===== src/rtl/inverter_pipe.sv =====
// inverter_pipe: elastic valid/ready pipeline that applies a per-word bitwise
// operation (pass, invert, masked invert, reverse-invert) and counts
// completed output transfers. DEPTH register stages give DEPTH cycles latency.
module inverter_pipe #(
  parameter int WIDTH = 9,
  parameter int DEPTH = 2,
  parameter int CNT_W = 16
) (
  input  logic             clk,
  input  logic             rst_n,
  input  logic             flush,
  input  logic             in_valid,
  output logic             in_ready,
  input  logic [WIDTH-1:0] in_data,
  input  logic [1:0]       in_mode,
  input  logic [WIDTH-1:0] in_mask,
  output logic             out_valid,
  input  logic             out_ready,
  output logic [WIDTH-1:0] out_data,
  output logic [CNT_W-1:0] xfer_count
);

  localparam logic [1:0] MODE_PASS    = 2'b00;
  localparam logic [1:0] MODE_INVERT  = 2'b01;
  localparam logic [1:0] MODE_MASKED  = 2'b10;
  localparam logic [1:0] MODE_REV_INV = 2'b11;

  // Mirror a word end to end: result bit i takes source bit WIDTH-1-i.
  function automatic logic [WIDTH-1:0] bit_reverse(input logic [WIDTH-1:0] d);
    logic [WIDTH-1:0] r;
    r = '0;
    for (int i = 0; i < WIDTH; i++) begin
      r[i] = d[WIDTH-1-i];
    end
    return r;
  endfunction

  // Selected bitwise operation; the mask only matters for the masked mode.
  function automatic logic [WIDTH-1:0] apply_op(
    input logic [1:0]       mode,
    input logic [WIDTH-1:0] d,
    input logic [WIDTH-1:0] mask
  );
    logic [WIDTH-1:0] r;
    case (mode)
      MODE_PASS:    r = d;
      MODE_INVERT:  r = ~d;
      MODE_MASKED:  r = d ^ mask;
      MODE_REV_INV: r = ~bit_reverse(d);
      default:      r = d;
    endcase
    return r;
  endfunction

  logic [DEPTH-1:0] vld_p;
  logic [WIDTH-1:0] data_p [DEPTH];
  logic [DEPTH-1:0] rdy;
  logic [WIDTH-1:0] op_result;
  logic             out_fire;

  // Operation is evaluated on the input side so stage 0 captures the result.
  always_comb begin
    op_result = apply_op(in_mode, in_data, in_mask);
  end

  // Stage i may load when it, or any stage after it, has a free slot, or the
  // sink is draining. Written as a running AND over the tail of the pipe so
  // the chain has no combinational self-reference.
  always_comb begin
    logic tail_full;
    rdy       = '0;
    tail_full = 1'b1;
    for (int i = DEPTH - 1; i >= 0; i--) begin
      tail_full = tail_full & vld_p[i];
      rdy[i]    = !tail_full || out_ready;
    end
  end

  assign in_ready  = rdy[0] || flush;
  assign out_valid = vld_p[DEPTH-1];
  assign out_data  = data_p[DEPTH-1];
  assign out_fire  = out_valid && out_ready;

  // Stage valid bits: flush empties the pipe; otherwise each ready stage
  // takes its upstream valid so bubbles collapse.
  always_ff @(posedge clk or negedge rst_n) begin
    if (!rst_n) begin
      vld_p <= '0;
    end else if (flush) begin
      vld_p <= '0;
    end else begin
      if (rdy[0]) begin
        vld_p[0] <= in_valid;
      end
      for (int i = 1; i < DEPTH; i++) begin
        if (rdy[i]) begin
          vld_p[i] <= vld_p[i-1];
        end
      end
    end
  end

  // Stage data: only loaded when a valid word moves in, so a stalled output
  // word stays put; flush leaves stale data behind the cleared valid bits.
  always_ff @(posedge clk or negedge rst_n) begin
    if (!rst_n) begin
      for (int i = 0; i < DEPTH; i++) begin
        data_p[i] <= '0;
      end
    end else begin
      if (rdy[0] && in_valid) begin
        data_p[0] <= op_result;
      end
      for (int i = 1; i < DEPTH; i++) begin
        if (rdy[i] && vld_p[i-1]) begin
          data_p[i] <= data_p[i-1];
        end
      end
    end
  end

  // Completed output handshakes; wraps naturally, cleared by flush.
  always_ff @(posedge clk or negedge rst_n) begin
    if (!rst_n) begin
      xfer_count <= '0;
    end else if (flush) begin
      xfer_count <= '0;
    end else if (out_fire) begin
      xfer_count <= xfer_count + CNT_W'(1);
    end
  end

endmodule


===== config.mk =====
export PLATFORM = ihp-sg13g2
export DESIGN_NAME = inverter_pipe
export DESIGN_NICKNAME = d
export VERILOG_FILES = /design/src/rtl/inverter_pipe.sv
export SDC_FILE = /design/constraint.sdc
export NUM_CORES = 1
export LEC_CHECK = 0
export BUFFER_PORTS_ARGS = -buffer_cell sg13g2_buf_2
export CAP_MARGIN = 20
export CORE_ASPECT_RATIO = 1.25
export CORE_UTILIZATION = 35
export DETAILED_ROUTE_END_ITERATION = 12
export PLACE_DENSITY = 0.53
export SETUP_SLACK_MARGIN = 0.02
export SLEW_MARGIN = 20
export SYNTH_ARGS = -nofsm -noshare
export SYNTH_HDL_FRONTEND = slang
export SYNTH_SLANG_ARGS = --single-unit

===== constraint.sdc =====
create_clock -name clk -period 1.45 [get_ports clk]
set_input_delay 0.0725 -clock clk [delete_from_list [all_inputs] [get_ports clk]]
set_output_delay 0.0725 -clock clk [all_outputs]
set_load 0.05 [all_outputs]

==> flow_summary.json <==
{
  "first_iter_violations": 65,
  "final_util_pct": 41.95,
  "instances_no_fill": 268,
  "reg2reg_depth": 5,
  "clk_pin_slew_worst_paths_ps": 40,
  "power.switching_w": 0.0004853,
  "wl_metal2_um": 3332,
  "fin_setup_tns_ps": 0,
  "drt_pass1_iterations": 2,
  "max_slew.worst_pin.slew_ps": 267.6,
  "setup_viol": 0,
  "final_hold_viol_count": 0,
  "synth_mux_area_share_pct": 8.147,
  "min_period_ps": 1142,
  "hold_buffers": 0,
  "ant_nets": 0,
  "cts_tree": "built",
  "yosysSeqAreaShare_pct": 49.49,
  "grt_start_max_net_pins": 9,
  "clkPwrFrac_pct": 20.1,
  "grt_util_all_layers_pct": 4.913,
  "grt_pass1_wl_um": 9777,
  "dp.cells": 255,
  "antenna_found_initial": 0,
  "dpl_worst_slack_ps": 320.0,
  "taps": 0,
  "gr-total-overflow": 0,
  "port_buffers": 51,
  "clock-sinks": 36,
  "status": "finished clean",
  "route.metal3.wl_um": 2820,
  "period_share_pct": 78.77,
  "die_y_um": 147.8,
  "synth_cells": 207,
  "rr_startpoint": "vld_p[1]$_DFFE_PN0P_",
  "worstHoldStart": "flush",
  "syn_nets": 232,
  "nets": 291,
  "synth_xor_area_share_pct": 7.332,
  "ys_types": 27,
  "rows": 29,
  "start_util_pct": 36.22,
  "io_pins": 52,
  "critPathArrivalTime_ps": 1240,
  "min_path_type": "primary input to register",
  "synth_area_per_cell_um2": 17.21,
  "fin_worst_skew_ps": 5.366,
  "hold_path_depth": 2,
  "worstPathRequired_ps": 1550,
  "ys_warn_count": 1,
  "switching_share_pct": 20.82,
  "ctsLongestPathBuffers": 2,
  "pwr-share-seq_pct": 64.8,
  "worst_setup_path_start_kind": "register",
  "drv_fanout": 0,
  "endpoint_kind": "register",
  "cts_resized": 0,
  "core_um2": 9839,
  "combPwrFrac_pct": 15.1,
  "drc": 0,
  "ys_ff_latch": 36,
  "die_area_um2": 18510,
  "postCtsSetupBuffers": 0,
  "setup_slack_ps": 307.9,
  "layout-drive-gt1-share_pct": 23.13,
  "rsz0062_at_grt": "false",
  "internal_power_w": 0.001845,
  "synth_compound_area_share_pct": 10.34,
  "dp_hpwl_um": 4833,
  "p_leak_nw": 375.6,
  "grt_pass1_vias": 1620,
  "irDropWorstVdd_uv": 2165,
  "wl_metal4_um": 69,
  "setup.worst_path.start": "vld_p[1]$_DFFE_PN0P_",
  "cts_made_buffers": 9,
  "p_per_area_nw_per_um2": 564.6,
  "drv_slew": 0,
  "htreeDepth": 3,
  "yosys.area_share.simple_pct": 19.04,
  "min_to": "xfer_count[9]$_DFFE_PN0P_",
  "synth_comb_area_leader": "simple AND/OR/NAND/NOR gates",
  "reg2reg_to": "xfer_count[8]$_DFFE_PN0P_",
  "root_buffer": "buf_4",
  "clk_latency_ps": 220,
  "syn_area_um2": 3563,
  "r2r_slack_ps": 310,
  "cap_violations": 0,
  "slew_headroom_pct": 89.33,
  "fmaxAchievable_mhz": 875.6,
  "cp_max_fo": 8,
  "place_area_um2": 3975,
  "crit_type": "register to register",
  "vias": 1552,
  "area_growth_syn_to_layout_pct": 15.84,
  "wl_per_cell_um": 23.22,
  "post_drt_via_cell_ratio": 5.791,
  "final_area_um2": 4128,
  "fp.dieW_um": 125.3,
  "place_congestion": 0.4907,
  "antenna_cells": 0,
  "synthFlopType": "dfrbpq_1",
  "wirelength_um": 6222
}
## worst max path at each step
stage | endpoint
global placement | xfer_count[8]$_DFFE_PN0P_
finish | xfer_count[8]$_DFFE_PN0P_
global route | data_p[10]$_DFFE_PN0P_
detailed placement | xfer_count[8]$_DFFE_PN0P_
floorplan | xfer_count[12]$_DFFE_PN0P_
CTS | xfer_count[8]$_DFFE_PN0P_
## sequential cells by signal, summed over array words and instances (netlist names)
signal,cells
vld_p,2
out_data,9
data_p,9
xfer_count,16
## layout by cell type (no fill, tap or decap), types with 3 or more instances in the layout
cell / synthesis / layout
a21oi_1: 17 / 17
and2_1: 3 / 3
buf_1: 15 / 17
buf_2: 3 / 51
buf_4: 1 / 9
dfrbpq_1: 36 / 36
inv_1: 5 / 9
mux2_1: 16 / 16
nand2_1: 21 / 21
nand3_1: 5 / 5
nand3b_1: 4 / 4
nand4_1: 7 / 7
nor2_1: 11 / 11
o21ai_1: 21 / 21
or3_1: 9 / 9
xnor2_1: 5 / 5
xor2_1: 13 / 13
## cell usage after synthesis (4+ instances only)
cell / count / area share [%]
o21ai_1: 21 / 5.3
nand4_1: 7 / 2.1
buf_1: 15 / 3.1
nand2_1: 21 / 4.3
xnor2_1: 5 / 2.0
nor2_1: 11 / 2.2
mux2_1: 16 / 8.1
dfrbpq_1: 36 / 49
or3_1: 9 / 3.2
xor2_1: 13 / 5.3
inv_1: 5 / 0.76
nand3_1: 5 / 1.3
a21oi_1: 17 / 4.3
nand3b_1: 4 / 1.4
## logic make-up after synthesis
logic type      Yosys count
xor+xnor                 18
flops                    36
buf+inv                  25
mux                      16
simple gates             72
compound gates           40
## metrics by stage
step | hold WS, ps | power (W)
detailed placement | 257.8 | 0.001886
floorplan | 169.5 | 0.001778
global route | 14.95 | 0.002431
finish | 23.48 | 0.002331
global placement | 251.9 | 0.001882
CTS | 19.10 | 0.002353
## critical path: stages, from the launching register on
cell	delay, ps
dfrbpq_1	240
and4_1	280
nand3_1	100
buf_1	160
or3_1	170
a21oi_1	70
## layer usage
metal	share of wire, %	up-vias	GRT usage [%]
Metal1	-	862	-
Metal3	45	16	7.534
Metal5	0	-	0
Metal4	1.1	0	0
Metal2	54	674	12.78
## power groups by stage
stage	clock network, W	logic [W]	registers (W)
after floorplan	0	0.000262	0.00152
after global placement	0	0.000355	0.00153
after detailed placement	0	0.000357	0.00153
after CTS	0.000482	0.000358	0.00151
after global routing	0.000528	0.000381	0.00152
final	0.000468	0.000353	0.00151
## layout make-up
cell class | count | area, µm²
Fill cell | 616 | 5712
Sequential cell | 36 | 1764
Multi-Input combinational cell | 146 | 1598
Timing Repair Buffer | 68 | 586.1
Clock buffer | 9 | 130.6
Inverter | 5 | 27.22
Clock inverter | 4 | 21.77
Power figures use the tool's default switching activity.
